`config.mk`:
```
export PLATFORM = asap7
export DESIGN_NAME = cdb_slot_scheduler
export DESIGN_NICKNAME = d
export VERILOG_FILES = /design/src/rtl/cdb_slot_scheduler.sv
export SDC_FILE = /design/constraint.sdc
export NUM_CORES = 1
export LEC_CHECK = 0
export ABC_AREA = 0
export ABC_CLOCK_PERIOD_IN_PS = 340
export BUFFER_PORTS_ARGS = -buffer_cell BUFx3_ASAP7_75t_R
export CAP_MARGIN = 15
export CORE_UTILIZATION = 54
export CORNER = BC
export CTS_BUF_LIST = BUFx8_ASAP7_75t_R
export CTS_CLUSTER_SIZE = 30
export DETAILED_ROUTE_END_ITERATION = 6
export GPL_TIMING_DRIVEN = 0
export PLACE_DENSITY = 0.88
export SYNTH_ARGS = -nofsm -noshare
export SYNTH_HDL_FRONTEND = slang
export SYNTH_SLANG_ARGS = --single-unit
```
`constraint.sdc`:
```
# times in ps, capacitances in fF
create_clock -name clk -period 340 [get_ports clk]
set_input_delay 0 -clock clk [delete_from_list [all_inputs] [get_ports clk]]
set_output_delay 0 -clock clk [all_outputs]
set_load 1 [all_outputs]
```
`src/rtl/cdb_slot_scheduler.sv`:
```
// Issue-time CDB writeback slot reservation scheduler for fixed-latency FUs.
// Optional macro CDB_DENY_CNT_EN enables the saturating denied-request counter.
module cdb_slot_scheduler #(
    parameter int                  NUM_FU  = 3,
    parameter int                  MAX_LAT = 8,
    parameter logic [4*NUM_FU-1:0] LAT_VEC = {4'd3, 4'd3, 4'd1}
) (
    input  logic              clk,
    input  logic              rst,
    input  logic              stall_i,
    input  logic              flush_i,
    input  logic [NUM_FU-1:0] iss_req,
    output logic [NUM_FU-1:0] iss_gnt,
    output logic [NUM_FU-1:0] fu_sel,
    output logic              cdb_valid,
    output logic [15:0]       deny_cnt
);

    localparam int PW = (NUM_FU > 1) ? $clog2(NUM_FU) : 1;

    // Each slot stores its owner one-hot; an all-zero entry is an invalid slot.
    logic [NUM_FU-1:0] slot_q [MAX_LAT];
    logic [NUM_FU-1:0] slot_d [MAX_LAT];
    logic [3:0]        lat_s  [NUM_FU];
    logic [NUM_FU-1:0] free_s;
    logic [NUM_FU-1:0] gnt_s;
    logic [15:0]       taken_s;
    logic              hit_s;
    logic              found_s;
    logic              run_s;
    logic [PW-1:0]     rr_q;
    logic [PW-1:0]     rr_d;

    for (genvar i = 0; i < NUM_FU; i++) begin : g_fu
        localparam int LI = int'(LAT_VEC[4*i +: 4]);
        if ((LI < 1) || (LI > MAX_LAT)) begin : g_lat_bad
            $error("cdb_slot_scheduler: FU latency out of range 1..MAX_LAT");
        end
        assign lat_s[i] = LAT_VEC[4*i +: 4];
    end

    assign run_s     = rst & ~stall_i & ~flush_i;
    assign iss_gnt   = gnt_s;
    assign fu_sel    = slot_q[0];
    assign cdb_valid = |slot_q[0];

    // Target-slot availability in the pre-shift table; slot[MAX_LAT] is always free.
    always_comb begin
        free_s = '1;
        for (int i = 0; i < NUM_FU; i++) begin
            for (int k = 1; k < MAX_LAT; k++) begin
                if ((int'(lat_s[i]) == k) && (|slot_q[k])) begin
                    free_s[i] = 1'b0;
                end else begin
                    free_s[i] = free_s[i];
                end
            end
        end
    end

    // Round-robin grant: walk FUs in priority order, one winner per latency group.
    always_comb begin
        gnt_s   = '0;
        taken_s = 16'h0000;
        hit_s   = 1'b0;
        found_s = 1'b0;
        rr_d    = rr_q;
        if (run_s) begin
            for (int o = 0; o < NUM_FU; o++) begin
                for (int i = 0; i < NUM_FU; i++) begin
                    hit_s = (i == ((int'(rr_q) + o) % NUM_FU)) & iss_req[i]
                            & free_s[i] & ~taken_s[lat_s[i]];
                    gnt_s[i]          = gnt_s[i] | hit_s;
                    taken_s[lat_s[i]] = taken_s[lat_s[i]] | hit_s;
                    if (hit_s && !found_s) begin
                        found_s = 1'b1;
                        rr_d    = PW'((i + 1) % NUM_FU);
                    end else begin
                        found_s = found_s;
                    end
                end
            end
        end else begin
            gnt_s = '0;
        end
    end

    // Next table: flush clears, stall holds, otherwise shift and insert grants.
    always_comb begin
        slot_d = slot_q;
        if (flush_i) begin
            for (int k = 0; k < MAX_LAT; k++) begin
                slot_d[k] = '0;
            end
        end else if (!stall_i) begin
            for (int k = 0; k < MAX_LAT - 1; k++) begin
                slot_d[k] = slot_q[k+1];
            end
            slot_d[MAX_LAT-1] = '0;
            for (int k = 0; k < MAX_LAT; k++) begin
                for (int i = 0; i < NUM_FU; i++) begin
                    if (gnt_s[i] && (int'(lat_s[i]) == (k + 1))) begin
                        slot_d[k][i] = 1'b1;
                    end else begin
                        slot_d[k][i] = slot_d[k][i];
                    end
                end
            end
        end else begin
            slot_d = slot_q;
        end
    end

    // Reservation table and round-robin pointer registers.
    always_ff @(posedge clk or negedge rst) begin
        if (!rst) begin
            for (int k = 0; k < MAX_LAT; k++) begin
                slot_q[k] <= '0;
            end
            rr_q <= '0;
        end else begin
            slot_q <= slot_d;
            rr_q   <= rr_d;
        end
    end

`ifdef CDB_DENY_CNT_EN
    logic [15:0] deny_q;
    logic [15:0] deny_d;
    logic [16:0] dsum_s;

    function automatic logic [15:0] popcnt(input logic [NUM_FU-1:0] v);
        logic [15:0] c;
        c = 16'd0;
        for (int j = 0; j < NUM_FU; j++) begin
            c = c + {15'd0, v[j]};
        end
        return c;
    endfunction

    // Saturating accumulation of denied requests in non-stalled, non-flushed cycles.
    always_comb begin
        dsum_s = {1'b0, deny_q} + {1'b0, popcnt(iss_req & ~gnt_s)};
        if (run_s) begin
            deny_d = dsum_s[16] ? 16'hFFFF : dsum_s[15:0];
        end else begin
            deny_d = deny_q;
        end
    end

    // Deny counter register, cleared only by reset.
    always_ff @(posedge clk or negedge rst) begin
        if (!rst) begin
            deny_q <= 16'h0000;
        end else begin
            deny_q <= deny_d;
        end
    end

    assign deny_cnt = deny_q;
`else
    assign deny_cnt = 16'h0000;
`endif

endmodule

```
=== Yosys cells after proc, flatten, opt, wreduce, memory -nomap -nowiden ===
Cells that the tools add are included.

* Latch bits: 0
* RAM bits: 0
* Logic and storage cells: 124
* Bits in registers: 26
* Output and inout bits: 23
* Input port bits: 7
* Memory bits (read-only): 0
* Memories: 0

* Shift-type cells: 0
* Add/sub/neg operators: 2
* Mux-type cells: 33
* Reductions and logical operators: 24
* Div/mod/pow operators: 3
* Eq/ne operators: 7
* Bitwise logic cells: 46
* Order comparisons: 0
* Multipliers: 0

{| class="wikitable"
|+ Operators by type and width
! cell !! number
|-
| 2-bit by 32-bit equality test with 1-bit output, first input constant || 3
|-
| 3-bit by 32-bit equality test with 1-bit output, first input constant || 3
|-
| 32-bit logical NOT || 3
|-
| 32-bit by 3-bit modulo with 32-bit output, second input constant || 2
|-
| 24-bit two-way mux || 2
|-
| 3-bit by 3-bit modulo with 32-bit output, second input constant || 1
|-
| 1-bit AND || 27
|-
| 1-bit two-way mux || 21
|-
| 2-bit two-way mux || 9
|-
| 1-bit bitwise OR || 10
|-
| 1-bit NOT || 9
|-
| 9-bit nonzero test || 1
|-
| 3-bit OR reduction || 3
|-
| 1-bit logical AND || 8
|-
| 1-bit logical NOT || 8
|-
| 2-bit by 1-bit adder with 3-bit output, second input constant || 1
|-
| 2-bit by 2-bit adder with 3-bit output, second input constant || 1
|-
| 3-bit two-way mux || 1
|-
| 2-bit by 1-bit != test with 1-bit output, second input constant || 1
|-
| 2-bit AND reduction || 1
|}

=== Depth between registers and ports, before layout ===
* Depth in word-level cells: 38
* Depth in mapped cells: 4

=== Worst setup path before layout ===
OpenSTA, ideal clock, no wires.

* Kind: flip-flop to flip-flop
* Start: register rr_q[0]
* End: register rr_q[0]
* Setup slack: 207.6 ps
* Cell stages (with the launch flop): 5
* Arrival time: 127.2 ps
* Setup time: 5.3 ps
* Clock period less this slack: 132.4 ps
* Cells stage by stage: DFFASRHQNx1 > INVx4 > OR3x1 > OA211x2 > AO22x2

* Cells in the longest elaborated chain, start to end: 38

{| class="wikitable"
|+ RTL lines
! element !! line !! RTL
|-
| start: declaration || 31 || <nowiki>logic [PW-1:0] rr_q;</nowiki>
|-
| start signal: assignment || 123 || <nowiki>rr_q <= rr_d;</nowiki>
|-
| branches (longest 38 deep; another with 32-bit by 3-bit modulo with 32-bit output) || -- ||
|}

Parallel ways; which one is timed is not known. The select of a mux whose other input is x is not followed.
A chain may end at the register's enable or synchronous reset.

=== Final worst setup path ===
* Start: register rr_q[0]
* End: output port iss_gnt[1]

* Cells in the longest elaborated chain, start to end: 17

{| class="wikitable"
|+ RTL lines
! element !! line !! RTL
|-
| branches (longest 15 deep; another with 32-bit by 3-bit modulo with 32-bit output) || -- ||
|-
| 1-bit bitwise OR (*) || 73 || <nowiki>gnt_s[i] = gnt_s[i] | hit_s;</nowiki>
|-
| 3-bit two-way mux (*) || 68 || <nowiki>if (run_s) begin</nowiki>
|-
| end: declaration || 13 || <nowiki>output logic [NUM_FU-1:0] iss_gnt,</nowiki>
|}

Mark *: on every way between the ends.

==> results.cfg <==
[outcome]
status = finished, final reports clean

[drt]
drcViolationCount = 0
dr_wl_m3_um = 77
via_per_inst = 4.59
wirelength_um = 165
drtIter0Drc = 10
wl_m2_um = 49
ant_nets = 0
vias = 702
wl_per_cell_um = 1.08
wl_m4_um = 28
firstDrtPassIters = 2

[die]
num_rows = 15
num_io_pins = 30
start_util = 0.557
die_h_um = 6.14
die_w_um = 6.14
dieArea_um2 = 37.7
core_um2 = 16.6

[sta]
max_slew_margin = 0.875
finalHoldViolCount = 0
period_minus_slack_ps = 168
tightestPinTransition_ps = 40.1
drv_slew = 0
setup-violations-final = 0
max_freq_mhz = 5950
grt_setup_unrepaired = false
fin_setup_tns_ps = 0
timing.final.crit_share = 0.494
fin_worst_skew_ps = 0.839

[synth]
ys_seq_area_frac = 0.369
syn_inst = 76
synth.cell_area_um2 = 9.26
synth_area_per_cell_um2 = 0.122
ys_warn_count = 1
ys_types = 24
ys_seq_elements = 9

[cells_and_area]
syn2layout_area_growth_pct = 44.4
finalNonFillerCells = 153
drive_above_1_share = 0.537
fin_nets = 131
diodes = 0

[critical_path]
cp_max_fo = 5
timing.reg2reg.setup_slack_ps = 189
worstPathRequired_ps = 340
cp.arrival_ps = 168
reg2regPathDepth = 5
start_kind = flop
endpoint_kind = output port
rr_startpoint = rr_q[0]
path_class = flop to output port
reg2reg_to = rr_q[0]

[clock_tree]
cts_sinks = 9
cts_made_buffers = 3
cts_max_level = 1
clockBufferDepth = 2
cts_tree = built
insertion_delay_ps = 32
path_clk_slew_ps = 8
cts_root_buf = BUFx8
cts.repair.resized = 0

[grt]
grt_pass1_vias = 715
grt_pass1_wl_um = 279
overflow = 0
grt_max_degree = 10
grt_usage = 0.0589

[place]
gp_congestion = 0.495
io_buffers = 13
hpwl_um = 126
dpl.cell_count = 142

[min_path]
min_from = iss_req[1]
hold_end = slot_q[16]
hold_path.class = primary input to flop
whs_path_depth = 3

[power_and_ir_drop]
ir_drop_mv = 3.93
p_leak_nw = 7.52
power.density_mw_per_mm2 = 12100

[run]
max_cap_viol_count = 0
## where the power goes
| part | internal (mW) | leakage [nW] | total, mW | switching [mW] |
|---|---|---|---|---|
| registers | 0.0382 | 0.982 | 0.0443 | 0.00618 |
| logic | 0.0328 | 6.05 | 0.0600 | 0.0272 |
| clock network | 0.0407 | 0.489 | 0.0569 | 0.0162 |
## worst max-delay path: stages (launching register included)
cell and delay, ps:
DFFASRHQNx1 53, INVx4 11, OR3x1 25, AND3x4 22, BUFx2 13, BUFx3 12
## how the worst max path moves through the flow
stage                  from         end  slack (ps)
finish              rr_q[0]  iss_gnt[1]         172
detailed placement  rr_q[0]     rr_q[0]         204
floorplan           rr_q[0]     rr_q[0]         208
global placement    rr_q[0]     rr_q[0]         204
global route        rr_q[0]  iss_gnt[1]         169
CTS                 rr_q[0]  iss_gnt[1]         173
## cell families after synthesis
kind of cell    after synthesis  share of synthesized area
buf+inv                      35                      0.252
compound gates               12                      0.148
flops                         9                      0.369
other cells                   2                    0.00945
simple gates                 18                      0.222
## routing by layer
metal  global-route usage  part of all wire  up-vias
M1                      -                 -      288
M5                 0.0194             0.061        0
M7                      0                 0        -
M6                      0                 0        0
M3                  0.120              0.47       55
M2                  0.114              0.30      345
M4                 0.0366              0.17       14
## registers in the layout (all words and copies together) (netlist names)
signal and flops:
rr_q 2, slot_q 4, fu_sel 3
## metrics by stage
step                area (um^2)  worst slack, ps  power (mW)  hold WS (ps)   util
floorplan                  10.3              208      0.0906         -16.9      -
global route               13.4              169       0.166          1.92  0.804
finish                     13.4              172       0.161          1.36  0.804
detailed placement         12.3              204       0.100          4.69  0.739
global placement           12.3              204      0.0993          4.64  0.739
CTS                        13.4              173       0.161          1.18  0.804
## what timing repair did
action,4_1_cts,5_1_grt
hold endpoints to repair,15,0
hold buffers,7,0
setup buffers,0,0
## cell usage in the layout, fill, tap and decap left out, drive strengths merged
master,count
AND4,1
AND3,5
OR3,2
OR4,1
BUF,46
DFFASRHQN,9
TIELO,16
TIEHI,9
AO21,3
AOI21,1
AND2,2
AO22,1
NAND2,6
INV,13
OA211,5
OR2,1
OAI21,2
## synthesized netlist by cell type
master / count / area [um^2]
AND3x1: 1 / 0.0875
INVx1: 10 / 0.437
AND4x2: 1 / 0.117
INVx4: 2 / 0.175
TIELOx1: 1 / 0.0437
OA211x2: 5 / 0.583
AOI21x1: 1 / 0.117
TIEHIx1: 1 / 0.0437
AO21x1: 1 / 0.0875
OAI21x1: 2 / 0.233
NAND2x1: 6 / 0.525
AND3x2: 1 / 0.102
DFFASRHQNx1: 9 / 3.41
OR2x2: 1 / 0.0875
AO21x2: 2 / 0.204
OR3x1: 1 / 0.0875
OR3x2: 1 / 0.102
AND3x4: 3 / 0.612
OR4x1: 1 / 0.102
AND2x4: 1 / 0.146
BUFx4f: 1 / 0.117
AND2x2: 1 / 0.0875
AO22x2: 1 / 0.146
BUFx2: 22 / 1.60
## layout make-up
class                   instances  area, um^2
multi-input cells              30        3.43
well taps                      30       0.875
clock inverters                 1      0.0583
fillers                        85        3.25
flip-flops and latches          9        3.41
repair buffers                 20        1.65
clock buffers                   3       0.525
plain buffers                  23        1.72
tie cells                      25        1.09
inverters                      12       0.612
No activity file was read; power rests on OpenSTA's default activity.
